**src/rtl/uart_pkg.sv**
```systemverilog
// rtl/uart_pkg.sv - shared types and constants for the UART receive engine (optional UART_RX_PARITY_EN)
package uart_pkg;

    localparam int UART_DATA_BITS = 8;
    localparam int UART_DIV_W     = 27;
    localparam int UART_MIN_DIV   = 2;

    typedef enum logic [2:0] {
        RX_IDLE,
        RX_START,
        RX_DATA,
`ifdef UART_RX_PARITY_EN
        RX_PARITY,
`endif
        RX_STOP1,
        RX_STOP2
    } rx_state_t;

endpackage

```
**src/rtl/uart_sync2.sv**
```systemverilog
// rtl/uart_sync2.sv - two-flop synchroniser with a parameterised reset value
module uart_sync2 #(
    parameter logic RST_VAL = 1'b1
) (
    input  logic clk,
    input  logic rst,
    input  logic d,
    output logic q
);

    logic [1:0] ff;

    // Shift the asynchronous input through two flops; reset to the line's idle level.
    always_ff @(posedge clk or negedge rst) begin
        if (!rst) begin
            ff <= {2{RST_VAL}};
        end else begin
            ff <= {ff[0], d};
        end
    end

    assign q = ff[1];

endmodule

```
**src/rtl/uart_rx_ctrl.sv**
```systemverilog
// rtl/uart_rx_ctrl.sv - UART receive engine, 8N1/8N2 with optional parity (UART_RX_PARITY_EN)
module uart_rx_ctrl
    import uart_pkg::*;
#(
    parameter int DATA_BITS = UART_DATA_BITS,
    parameter int DIV_W     = UART_DIV_W
) (
    input  logic                 clk,
    input  logic                 rst,
    input  logic                 en,
    input  logic [DIV_W-1:0]     baud_div,
    input  logic                 two_stop_bits,
    input  logic                 s_in,
    input  logic                 rd_ack,
    input  logic                 err_clr,
`ifdef UART_RX_PARITY_EN
    input  logic                 parity_odd,
    output logic                 parity_err,
`endif
    output logic [DATA_BITS-1:0] rx_data,
    output logic                 rx_valid,
    output logic                 rx_complete,
    output logic                 busy_rx,
    output logic                 frame_err,
    output logic                 overrun
);

    localparam int IDX_W = (DATA_BITS > 1) ? $clog2(DATA_BITS) : 1;

    rx_state_t            state;
    rx_state_t            state_nxt;
    logic                 s_sync;
    logic                 s_prev;
    logic                 fall;
    logic                 tick;
    logic                 frame_done;
    logic                 stop_sample;
    logic                 fin;
    logic [DIV_W-1:0]     div_eff;
    logic [DIV_W-1:0]     div_q;
    logic [DIV_W-1:0]     bit_cnt;
    logic [IDX_W-1:0]     idx;
    logic [DATA_BITS-1:0] shift_q;

    uart_sync2 #(.RST_VAL(1'b1)) u_sync (
        .clk (clk),
        .rst (rst),
        .d   (s_in),
        .q   (s_sync)
    );

    assign fall        = s_prev & ~s_sync;
    assign tick        = (bit_cnt == '0);
    assign div_eff     = (baud_div < DIV_W'(UART_MIN_DIV)) ? DIV_W'(UART_MIN_DIV) : baud_div;
    assign stop_sample = en && tick && (state == RX_STOP1 || state == RX_STOP2);
    assign frame_done  = en && tick && ((state == RX_STOP1 && !two_stop_bits) || state == RX_STOP2);
    assign busy_rx     = (state != RX_IDLE);
    assign rx_complete = fin;

    // State register.
    always_ff @(posedge clk or negedge rst) begin
        if (!rst) begin
            state <= RX_IDLE;
        end else begin
            state <= state_nxt;
        end
    end

    // Next-state logic; a dropped enable overrides everything and parks the FSM in IDLE.
    always_comb begin
        state_nxt = state;
        case (state)
            RX_IDLE:  if (fall) state_nxt = RX_START;
            RX_START: if (tick) state_nxt = s_sync ? RX_IDLE : RX_DATA;
            RX_DATA: begin
                if (tick && idx == IDX_W'(DATA_BITS - 1)) begin
`ifdef UART_RX_PARITY_EN
                    state_nxt = RX_PARITY;
`else
                    state_nxt = RX_STOP1;
`endif
                end
            end
`ifdef UART_RX_PARITY_EN
            RX_PARITY: if (tick) state_nxt = RX_STOP1;
`endif
            RX_STOP1: if (tick) state_nxt = two_stop_bits ? RX_STOP2 : RX_IDLE;
            RX_STOP2: if (tick) state_nxt = RX_IDLE;
            default:  state_nxt = RX_IDLE;
        endcase
        if (!en) state_nxt = RX_IDLE;
    end

    // Bit timing, data shift register and edge-detect history.
    always_ff @(posedge clk or negedge rst) begin
        if (!rst) begin
            s_prev  <= 1'b1;
            div_q   <= '0;
            bit_cnt <= '0;
            idx     <= '0;
            shift_q <= '0;
            fin     <= 1'b0;
        end else begin
            s_prev <= s_sync;
            fin    <= frame_done;
            if (!tick) bit_cnt <= bit_cnt - 1'b1;
            if (en) begin
                case (state)
                    RX_IDLE: begin
                        if (fall) begin
                            div_q   <= div_eff;
                            bit_cnt <= div_eff >> 1;
                        end
                    end
                    RX_START: begin
                        if (tick && !s_sync) begin
                            bit_cnt <= div_q - 1'b1;
                            idx     <= '0;
                        end
                    end
                    RX_DATA: begin
                        if (tick) begin
                            shift_q <= {s_sync, shift_q[DATA_BITS-1:1]};
                            bit_cnt <= div_q - 1'b1;
                            idx     <= idx + 1'b1;
                        end
                    end
`ifdef UART_RX_PARITY_EN
                    RX_PARITY: if (tick) bit_cnt <= div_q - 1'b1;
`endif
                    RX_STOP1: if (tick && two_stop_bits) bit_cnt <= div_q - 1'b1;
                    default: ;
                endcase
            end
        end
    end

    // Byte hand-off, CPU acknowledge and sticky error flags; a set always beats err_clr.
    always_ff @(posedge clk or negedge rst) begin
        if (!rst) begin
            rx_data   <= '0;
            rx_valid  <= 1'b0;
            frame_err <= 1'b0;
            overrun   <= 1'b0;
        end else begin
            if (fin) begin
                if (!rx_valid || rd_ack) begin
                    rx_data  <= shift_q;
                    rx_valid <= 1'b1;
                end
            end else if (rd_ack) begin
                rx_valid <= 1'b0;
            end

            if (fin && rx_valid && !rd_ack) overrun <= 1'b1;
            else if (err_clr)               overrun <= 1'b0;

            if (stop_sample && !s_sync) frame_err <= 1'b1;
            else if (err_clr)           frame_err <= 1'b0;
        end
    end

`ifdef UART_RX_PARITY_EN
    logic par_bad;
    assign par_bad = en && tick && (state == RX_PARITY) && (s_sync != ((^shift_q) ^ parity_odd));

    // Sticky parity mismatch flag.
    always_ff @(posedge clk or negedge rst) begin
        if (!rst) begin
            parity_err <= 1'b0;
        end else if (par_bad) begin
            parity_err <= 1'b1;
        end else if (err_clr) begin
            parity_err <= 1'b0;
        end
    end
`endif

endmodule

```
**config.mk**
```make
export PLATFORM = asap7
export DESIGN_NAME = uart_rx_ctrl
export DESIGN_NICKNAME = d
export VERILOG_FILES = /design/src/rtl/uart_pkg.sv /design/src/rtl/uart_sync2.sv /design/src/rtl/uart_rx_ctrl.sv
export SDC_FILE = /design/constraint.sdc
export NUM_CORES = 1
export LEC_CHECK = 0
export ABC_AREA = 1
export BUFFER_PORTS_ARGS = -buffer_cell BUFx2_ASAP7_75t_R
export CAP_MARGIN = 20
export CORE_MARGIN = 1.5
export CORE_UTILIZATION = 40
export CORNER = TC
export DETAILED_ROUTE_END_ITERATION = 10
export PLACE_DENSITY_LB_ADDON = 0.2
export SYNTH_ARGS = -nofsm -noshare
export SYNTH_HDL_FRONTEND = slang
export SYNTH_SLANG_ARGS = --single-unit
```
**constraint.sdc**
```tcl
# times in ps, capacitances in fF
create_clock -name clk -period 370 [get_ports clk]
set_input_delay 111 -clock clk [delete_from_list [all_inputs] [get_ports clk]]
set_output_delay 111 -clock clk [all_outputs]
set_load 2 [all_outputs]
```
Word-level counts from Yosys, hierarchy flattened
Index checks and enable logic that the tools add are counted.
{ "op_classes": {"n_reduce_logical": 30, "eq_ne": 13, "n_bitwise": 2, "add_sub_neg": 3, "n_lt_le_gt_ge": 1, "muxes": 26} }
{ "ops": {"columns": ["op", "n"], "rows": [
  ["2-to-1 mux 27 bit", 7],
  ["case mux 27 bit (4 select lines)", 1],
  ["subtractor 27 x 1 -> 27 bit (second input constant)", 2],
  ["zero test 27 bit", 1],
  ["less-than comparator 27 x 2 -> 1 bit (second input constant)", 1],
  ["2-to-1 mux 3 bit", 9],
  ["!= test 3 bit (second input constant)", 5],
  ["case mux 3 bit (5 select lines)", 1],
  ["logical AND 1 bit", 10],
  ["nonzero test 2 bit", 4],
  ["equality test 3 x 2 -> 1 bit (second input constant)", 2],
  ["equality test 3 bit (second input constant)", 2],
  ["2-to-1 mux 1 bit", 6],
  ["case mux 3 bit (2 select lines)", 1],
  ["AND reduction 3 bit", 2],
  ["AND reduction 5 bit", 1],
  ["zero test 1 bit", 4],
  ["!= test 2 bit (second input constant)", 2],
  ["AND reduction 2 bit", 2],
  ["AND reduction 4 bit", 1],
  ["adder 3 x 1 -> 3 bit (second input constant)", 1],
  ["equality test 3 x 1 -> 1 bit (second input constant)", 1],
  ["zero test 3 bit", 1],
  ["logical OR 1 bit", 3],
  ["5 further kinds", 5]
]} }
{ "word_totals": {"regBits": 83, "elab_cells": 87} }

Longest topological paths before layout
Gate-level depths: netlist of run 1.
{ "depth": {"depth_word": 5, "mapped_depth": 12, "mapped_depth_nobuf": 11} }

Hierarchy
Synthesis of run 1 repeated with hierarchy kept, for this count alone.
{ "unflattened": {"hier_cells": 601, "area_unflattened_um2": 79.432} }
{ "by_module_without_submodules": {"columns": ["module", "area_each_um2", "instances", "seq_area_each_um2", "cells_each"], "rows": [
  ["uart_rx_ctrl", 78.484, 1, 30.705, 596],
  ["uart_sync2", 0.948, 1, 0.758, 5]
]} }

Least setup slack after synthesis of run 1
No wires, ideal clock.
{ "synth_path": {"path_type": "reg2reg", "start": "reg bit_cnt[0]", "end": "reg bit_cnt[9]", "n_path_buf": 1, "synth_period_minus_slack_ps": 345.7, "required_time_ps": 346.3, "path_slack_ps": 24.3, "path_stages_with_launch": 11, "arrival_ps": 322.0, "path_cell_list": "DFFASRHQNx1 NAND2x2 NOR2x2 NAND2x2 NOR2x2 NAND2x2 OAI21x1 NAND3x2 INVx5 BUFx12f OAI21x1"} }
{ "synth_via": {"elab_chain_len": 5, "word_cells_on_any_way": 11, "classes_between": "add/sub: 1; mux: 7; reduce/logical: 3"} }
{ "synth_lines": {"columns": ["item", "line", "rtl"], "rows": [
  ["start, declared", "uart_rx_ctrl.sv:41", "logic [DIV_W-1:0] bit_cnt;"],
  ["start signal, assigned", "uart_rx_ctrl.sv:106", "if (!tick) bit_cnt <= bit_cnt - 1'b1;"],
  ["start signal, assigned", "uart_rx_ctrl.sv:112", "bit_cnt <= div_eff >> 1;"],
  ["start signal, assigned", "uart_rx_ctrl.sv:117", "bit_cnt <= div_q - 1'b1;"],
  ["subtractor 27 x 1 -> 27 bit or zero test 27 bit (tied branches)", "uart_rx_ctrl.sv:106, uart_rx_ctrl.sv:53", null],
  ["2-to-1 mux 27 bit (tied with other cells)", "uart_rx_ctrl.sv:106", null],
  ["2-to-1 mux 27 bit, on equally long branches", null, null],
  ["case mux 27 bit (4 select lines)", "uart_rx_ctrl.sv:108", "case (state)"],
  ["2-to-1 mux 27 bit *", "uart_rx_ctrl.sv:107", "if (en) begin"]
]} }
Mark *: on every way between the ends. The rest lies on a longest branch, timed or not.
A chain may end at the register's enable or synchronous reset.

Final worst setup path of run 1
{ "layout_path": {"start": "reg bit_cnt[4]", "end": "reg idx[2]"} }
{ "layout_via": {"elab_chain_len": 4, "word_cells_on_any_way": 5, "classes_between": "eq/ne: 2; reduce/logical: 3"} }
{ "layout_lines": {"columns": ["item", "line", "rtl"], "rows": [
  ["zero test 27 bit *", "uart_rx_ctrl.sv:53", "assign tick = (bit_cnt == '0);"],
  ["logical AND 1 bit", "uart_rx_ctrl.sv:116", "if (tick && !s_sync) begin"],
  ["!= test 2 bit (no source line)", null, null],
  ["AND reduction 4 bit (no source line) *", null, null],
  ["end signal, assigned", "uart_rx_ctrl.sv:125", "idx <= idx + 1'b1;"],
  ["end, declared", "uart_rx_ctrl.sv:42", "logic [IDX_W-1:0] idx;"]
]} }
Marked as above.

==> reports/qor.csv, run 1 <==
metric;value;unit
Seq cells post-synth;83;
Routed Antenna Nets;0;
RSZ-0062 raised after global routing;true;
Final Max Tran Viols;0;
Critical Setup Path Class;register to register;
io pins;47;
RR Startpoint;bit_cnt[4]$_DFF_PN0_;
detailed placer's ending HPWL;1200;um
port bufs;46;
Vias/cell;6.18;
Area Overhead vs Synth;15.9;%
vias in the first global route;5113;
Total Wirelength;1530;um
Synth Cell Area;80.4;um^2
Req. time, crit path;419;ps
clock buffer depth;2;
total grt overflow;0;
Post-DP Area;90.8;um^2
# rows;52;
routability congestion estimate;0.569;
Rel. slew slack;0.539;
Wirelength per Cell;1.79;um
Post-CTS Hold Buffers;0;
Distinct cells, synth;31;
vias;5275;
final hold violations;0;
die area;295;um^2
DRT iter0 DRCs;71;
Avg Cell Area, Syn;0.135;um^2
Leak Pwr;0.0652;uW
CP cell instances;NAND2x1 -> NOR2x1 -> NAND2x2 -> NOR2x2 -> NAND2x2 -> BUFx3 -> AO21x1 -> NOR2x2 -> NAND2x1 -> INVx1 -> NOR2x1;
CP max stage delay;68;ps
maximum VDD drop;0.00316;V
setup violators final;0;
largest net degree at the start of global routing;41;
Initial Utilization;0.405;
fin crit share;0.957;
worst hold path type;input port to register;
ys async rst share;1.00;
total clock sinks;83;
global-route usage over all layers;0.0646;
H-tree depth reported by CTS;3;
Clk pin slew, worst setup/hold paths;30;ps
TNS Setup;0;ps
Die Y;17.2;um
Cell Pwr Density;13500;nW/um^2
Worst-Margin Slew;148;ps
# Max-Cap Violations;0;
clock skew;6.23;ps
first-pass GRT wire length;2500;um
delay-heaviest family, CP;simple AND/OR/NAND/NOR gates;
Post-Layout Inst Area;93.2;um^2
drt drc;0;
fin crit period;354;ps
crit path from;bit_cnt[4]$_DFF_PN0_;
Hold Crit Start;s_in;
core area;199;um^2
crit path max fanout;10;
Mapped Cells;595;
Startpoint Class;register;
number of diodes;0;
Critical Path End Type;register;
Top FF cell, synth;DFFASRHQNx1;
WHS;41.2;ps
final core utilization;0.469;
CP arrival;404;ps
TritonCTS clock tree;done;
layout cell share with drive strength beyond 1;0.210;
Critical-path top delay cell;DFFASRHQNx1;
CTS Buf Count;9;
Nets;778;
DRT Pass-1 Iters;3;
CTS Root Cell;BUFx4;
Final Power;1260;uW
Die X;17.2;um
status;finished, final reports clean;
yosys warns;1;
CP bufs+invs;2;
worst skew pair latency;68;ps
post-synthesis sequential area ratio;0.391;
fmax;2820;MHz
[through the flow]
step                worst slack [ps]  instances
detailed placement              9.60        831
floorplan                       24.3        677
finish                          15.7        853
CTS                             5.46        847
global placement                17.3        831
global route                   -6.77        853
[path summary, 6_finish.rpt]
path,slack (ps),cells past startpoint,to
max in group asynchronous,219,2,div_q[17]$_DFFE_PN0P_
hold / removal,41,1,u_sync.ff[0]$_DFF_PN1_
hold reg to reg,45,1,u_sync.ff[1]$_DFF_PN1_
min in group asynchronous,61,1,div_q[4]$_DFFE_PN0P_
setup reg to reg,16,11,idx[2]$_DFFE_PN0P_
setup / recovery,16,11,idx[2]$_DFFE_PN0P_
[registers in the layout (all words and copies together) (netlist names), 2 cells and up]
| register | count |
|---|---|
| rx_data | 8 |
| u_sync.ff | 2 |
| shift_q | 8 |
| state | 3 |
| div_q | 27 |
| idx | 3 |
| bit_cnt | 27 |
[power by group]
| part | internal (uW) | leakage [uW] | switching, uW |
|---|---|---|---|
| logic | 284 | 0.0490 | 372 |
| registers | 349 | 0.0142 | 85.7 |
| clock network | 56.0 | 0.00199 | 109 |
[timing repair]
item	CTS	global route
setup buffers	0	6
endpoints found under the setup margin	0	3
gates resized for setup	0	1
[layout make-up]
| class | count | area (um^2) |
|---|---|---|
| inverters | 93 | 4.16 |
| tie cells | 83 | 3.63 |
| flip-flops and latches | 83 | 31.5 |
| clock inverters | 7 | 0.948 |
| repair buffers | 72 | 5.86 |
| multi-input cells | 402 | 43.2 |
| fillers | 1053 | 105 |
| well taps | 104 | 3.03 |
| clock buffers | 9 | 0.919 |
[worst reg2reg max path, stage by stage, from the launching register on]
cell	delay (ps)
DFFASRHQNx1	68
NAND2x1	27
NOR2x1	31
NAND2x2	31
NOR2x2	22
NAND2x2	28
BUFx3	36
AO21x1	30
NOR2x2	20
NAND2x1	20
INVx1	13
NOR2x1	12
[cells by family (layout without fill, tap and decap cells)]
family                    after synthesis  after routing  synth area share
DFF                                    83             83             0.391
AOI/OAI and AO/OA                     148            148             0.199
and+or+nand+nor                       223            223             0.276
other                                   1             83          0.000544
xor gates and xnor gates               31             31            0.0618
buffers and inverters                 109            181            0.0711
[layer usage]
| metal | vias to the layer above | routed length [um] | global-route usage |
|---|---|---|---|
| M1 | 2123 | - | - |
| M2 | 2933 | 621 | 0.143 |
| M3 | 183 | 794 | 0.137 |
| M4 | 36 | 76 | 0.0148 |
| M5 | 0 | 34 | 0.0182 |
| M6 | 0 | 0 | 0 |
| M7 | - | 0 | 0 |
[layout by cell type (no fill, tap or decap), types with 2 or more instances in the layout]
cell and n:
AND4x1 3, INVx4 3, BUFx4 9, OA21x2 2, DFFASRHQNx1 83, OR3x1 16
NAND2x1 57, INVx1 90, XOR2x2 30, NOR2x1 61, AO32x1 2, BUFx2 46
AND2x2 18, AOI21x1 42, TIEHIx1 83, NOR3x1 7, AO21x1 45, OAI21x1 55
INVx2 2, NOR2x2 6, AND3x1 33, BUFx3 22, NAND3x1 12, NAND3x2 2
NAND2x2 5, BUFx6f 4
[cells in the mapped netlist, drive strengths merged (3+ instances only)]
master | instances | area share
NOR2 | 67 | 0.077
AOI21 | 42 | 0.061
OAI21 | 55 | 0.080
NAND2 | 62 | 0.071
INV | 93 | 0.052
OR3 | 16 | 0.017
DFFASRHQN | 83 | 0.39
NAND3 | 14 | 0.031
AND4 | 3 | 0.0038
NOR3 | 8 | 0.018
BUF | 16 | 0.020
AND3 | 33 | 0.036
AND2 | 18 | 0.020
AO21 | 45 | 0.049
XOR2 | 30 | 0.060
No activity file was read; power rests on OpenSTA's default activity.
==> run 2: changes to the inputs <==
CORE_UTILIZATION = 61   (was 40)
==> run 2 against run 1 <==
Die area fell by 29%. Cell count fell by 3.2%. First-iteration DRC count fell by 5.6%. Count of clock-buffer cells in the layout rose by 1. Via count rose by 3.1%. Critical path type unchanged. Largest power group unchanged.
==> reports/qor.csv, run 2 (same netlist as run 1, synthesis figures left out) <==
metric;value;unit
Pint;683;uW
sequential power share;0.354;
H-tree depth reported by CTS;3;
clock skew;5.25;ps
largest net degree at the start of global routing;53;
number of diodes;0;
Critical Setup Path Class;register to register;
Initial Utilization;0.619;
final hold violations;0;
Rel. slew slack;0.565;
CTS Root Cell;BUFx4;
Post-CTS Hold Buffers;0;
most frequent cells in the layout;91 x INVx1, 83 x DFFASRHQNx1, 83 x TIEHIx1;
non-filler cells, final;826;
setup violators final;0;
fin crit period;350;ps
routed wl M3;750;um
fin crit share;0.945;
Wirelength per Cell;1.76;um
io pins;47;
clock buffer depth;2;
Switch Pwr;559;uW
Vias/cell;6.58;
R2R Setup Slk;20;ps
worst hold path type;input port to register;
TNS Setup;0;ps
CTS Buf Count;9;
# rows;42;
clock group share of total power;0.133;
pre-CTS WS;13.4;ps
worst skew pair latency;67;ps
Leak Pwr;0.0639;uW
fmax;2860;MHz
Die X;14.5;um
setup ws final;20.4;ps
switch share;0.450;
RSZ-0062 raised after global routing;false;
dpl cells;808;
Area Overhead vs Synth;14.3;%
Cell Pwr Density;13500;nW/um^2
Die Y;14.5;um
Nets;771;
vias;5436;
Worst-Margin Slew;139;ps
Clk pin slew, worst setup/hold paths;29;ps
maximum VDD drop;0.00396;V
biggest regs;bit_cnt (27), div_q (27);
crit path max fanout;7;
vias in the first global route;5205;
DRT iter0 DRCs;67;
first-pass GRT wire length;2390;um
detailed placer's ending HPWL;1140;um
layout cell share with drive strength beyond 1;0.202;
routability congestion estimate;0.559;
drt drc;0;
die area;210;um^2
core area;130;um^2
Comb power frac;0.513;
DR WL M4;117;um
Critical Path End Type;register;
port bufs;46;
TritonCTS clock tree;done;
Routed Antenna Nets;0;
Req. time, crit path;417;ps
wl on M2;532;um
commonest non-fill, non-tap cell in the layout;INVx1;
final core utilization;0.708;
total clock sinks;83;
status;finished, final reports clean;
total grt overflow;0;
CP arrival;397;ps
global-route usage over all layers;0.0873;
Final Max Tran Viols;0;
Startpoint Class;register;
DRT Pass-1 Iters;5;
# Max-Cap Violations;0;
Total Wirelength;1460;um
[run 2: final timing paths]
path	cells after the start	endpoint	start
min reg2reg	1	u_sync.ff[1]$_DFF_PN1_	u_sync.ff[0]$_DFF_PN1_
min in group asynchronous	1	shift_q[4]$_DFFE_PN0P_	rst
min	1	u_sync.ff[0]$_DFF_PN1_	s_in
max in group asynchronous	2	bit_cnt[18]$_DFF_PN0_	rst
max reg2reg	9	bit_cnt[20]$_DFF_PN0_	div_q[0]$_DFFE_PN0P_
max	9	bit_cnt[20]$_DFF_PN0_	div_q[0]$_DFFE_PN0P_
[run 2: layout make-up]
cell class,instances,area (um^2)
Multi-Input combinational cell,402,43.2
Fill cell,691,37.9
Sequential cell,83,31.5
Timing Repair Buffer,65,5.07
Inverter,93,4.16
Tie cell,83,3.63
Tap cell,84,2.45
Clock buffer,10,1.09
Clock inverter,6,0.787
[run 2: power by group through the flow]
stage	Combinational, uW	Clock, uW	Sequential (uW)
3_3_place_gp	623	0	444
5_1_grt	669	175	447
2_1_floorplan	576	0	437
3_5_place_dp	632	0	447
4_1_cts	635	166	440
6_report	638	165	440
[run 2: worst max-delay path, cell delays in order, from the launching register on]
cell and delay (ps):
DFFASRHQNx1 81, NAND2x1 27, NOR2x1 31, NAND2x2 23, NOR2x1 42, NAND2x1 43, NOR2x1 19, XOR2x2 36
AOI21x1 11, OAI21x1 10
[run 2: metrics by stage]
stage	instance area, um^2	total power [uW]	hold WS, ps
5_1_grt	91.9	1290	36.2
3_5_place_dp	89.8	1080	47.4
2_1_floorplan	84.0	1010	46.6
6_report	91.9	1240	41.8
4_1_cts	91.6	1240	39.5
3_3_place_gp	89.8	1070	46.9
[run 2: repair_timing]
item                       CTS  global route
gates resized for setup      0             2
setup buffers                0             2
setup endpoints to repair    0            21
[run 2: per-layer routing]
| layer | track usage | vias to the layer above | part of all wire |
|---|---|---|---|
| M1 | - | 2109 | - |
| M2 | 0.193 | 3035 | 0.37 |
| M3 | 0.182 | 251 | 0.52 |
| M4 | 0.0186 | 41 | 0.080 |
| M5 | 0.0314 | 0 | 0.038 |
| M6 | 0 | 0 | 0 |
| M7 | 0 | - | 0 |
==> run 3: changes to the inputs <==
REMOVE_ABC_BUFFERS = 1   (was default)
SKIP_LAST_GASP = 1   (was default)
==> run 3 against run 2 <==
First-iteration DRC count decreased by 15%. Largest power group unchanged. Core utilization decreased by 0.27 points. Clock power increased by 3%. Worst hold slack improved by 2.9 ps.
==> reports/qor.csv, run 3 (same netlist as run 1, synthesis figures left out) <==
metric;value;unit
status;finished, final reports clean;
RSZ-0062 raised after global routing;false;
# rows;42;
layout cell share with drive strength beyond 1;0.199;
Worst-Margin Slew;148;ps
CTS Root Cell;BUFx4;
most frequent cells in the layout;91 x INVx1, 83 x DFFASRHQNx1, 83 x TIEHIx1;
vias in the first global route;5263;
worst hold path type;input port to register;
Fillers;709;
clock skew;4.01;ps
Leak Pwr;0.0638;uW
Clk pin slew, worst setup/hold paths;24;ps
CP arrival;400;ps
routability congestion estimate;0.558;
Critical Path End Type;register;
core area;130;um^2
Initial Utilization;0.619;
worst skew pair latency;65;ps
R2R Setup Slk;15;ps
Final Max Tran Viols;0;
Req. time, crit path;415;ps
H-tree depth reported by CTS;3;
fin crit share;0.959;
Final Power;1250;uW
setup violators final;0;
WHS;44.7;ps
clock buffer depth;2;
DRT Pass-1 Iters;4;
largest net degree at the start of global routing;84;
die area;210;um^2
biggest regs;bit_cnt (27), div_q (27);
first-pass GRT wire length;2400;um
Nets;769;
Area Overhead vs Synth;13.9;%
number of diodes;0;
io pins;47;
fmax;2820;MHz
vias;5321;
Cell Pwr Density;13600;nW/um^2
detailed placer's ending HPWL;1110;um
total clock sinks;83;
TritonCTS clock tree;done;
Routed Antenna Nets;0;
Setup Fix Bufs, Post-CTS;0;
Total Wirelength;1420;um
Startpoint Class;register;
crit path max fanout;21;
Critical Setup Path Class;register to register;
commonest non-fill, non-tap cell in the layout;INVx1;
CTS Buf Count;9;
post-CTS sizing;0;
DRT iter0 DRCs;57;
port bufs;46;
total grt overflow;0;
Vias/cell;6.46;
Post-CTS Hold Buffers;0;
# Max-Cap Violations;0;
Die Y;14.5;um
Wirelength per Cell;1.72;um
global-route usage over all layers;0.0870;
fin crit period;355;ps
drt drc;0;
maximum VDD drop;0.00484;V
Die X;14.5;um
final hold violations;0;
Rel. slew slack;0.537;
## run 3: path summary, 6_finish.rpt
kind	start	end	cells after the start
worst max-delay path	bit_cnt[4]$_DFF_PN0_	bit_cnt[12]$_DFF_PN0_	9
worst min-delay path	s_in	u_sync.ff[0]$_DFF_PN1_	1
min in group asynchronous	rst	state[0]$_DFFE_PN0P_	2
worst min register to register	u_sync.ff[0]$_DFF_PN1_	u_sync.ff[1]$_DFF_PN1_	1
worst max register to register	bit_cnt[4]$_DFF_PN0_	bit_cnt[12]$_DFF_PN0_	9
max in group asynchronous	rst	s_prev$_DFF_PN1_	2
## run 3: final cells by class
| class | instances | area (um^2) | area share |
|---|---|---|---|
| multi-input cells | 402 | 43.2 | 0.472 |
| clock inverters | 3 | 0.233 | 0.00255 |
| flip-flops and latches | 83 | 31.5 | 0.344 |
| repair buffers | 63 | 4.90 | 0.0535 |
| well taps | 84 | 2.45 | 0.0268 |
| clock buffers | 13 | 1.55 | 0.0169 |
| inverters | 93 | 4.14 | 0.0452 |
| tie cells | 83 | 3.63 | 0.0397 |
## run 3: layer usage
layer | share of wire | wire length (um) | vias to the layer above | global-route usage
M7 | 0 | 0 | - | 0
M6 | 0 | 0 | 0 | 0
M5 | 0.028 | 39 | 0 | 0.0269
M4 | 0.088 | 125 | 36 | 0.0186
M3 | 0.54 | 769 | 270 | 0.193
M2 | 0.34 | 481 | 2910 | 0.182
M1 | - | - | 2105 | -
## run 3: where the power goes
part           internal, uW  switching (uW)  total [uW]  leakage (uW)
Combinational           272             367         639        0.0474
Clock                  79.1            90.4         170       0.00218
Sequential              350            89.2         439        0.0142
Total                   701             547        1250        0.0638
## run 3: per-stage QoR
| step | cell area [um^2] | setup WS [ps] | utilization | TNS [ps] | cells |
|---|---|---|---|---|---|
| 3_3_place_gp | 89.8 | 23.2 | 0.691 | 0 | 808 |
| 3_5_place_dp | 89.8 | 18.0 | 0.691 | 0 | 808 |
| 5_1_grt | 91.5 | 0.467 | 0.705 | 0 | 824 |
| 2_1_floorplan | 82.4 | -37.6 | - | -930 | 661 |
| 6_report | 91.5 | 15.2 | 0.705 | 0 | 824 |
| 4_1_cts | 91.5 | 16.9 | 0.705 | 0 | 824 |
## run 3: worst max-delay path, stage by stage, from the launching register on
cell         delay [ps]
DFFASRHQNx1          73
NAND2x1              29
NOR2x1               31
NAND2x2              30
NOR2x2               21
NAND2x2              31
OAI21x1              32
NAND3x2              31
INVx5                28
OAI21x1              21
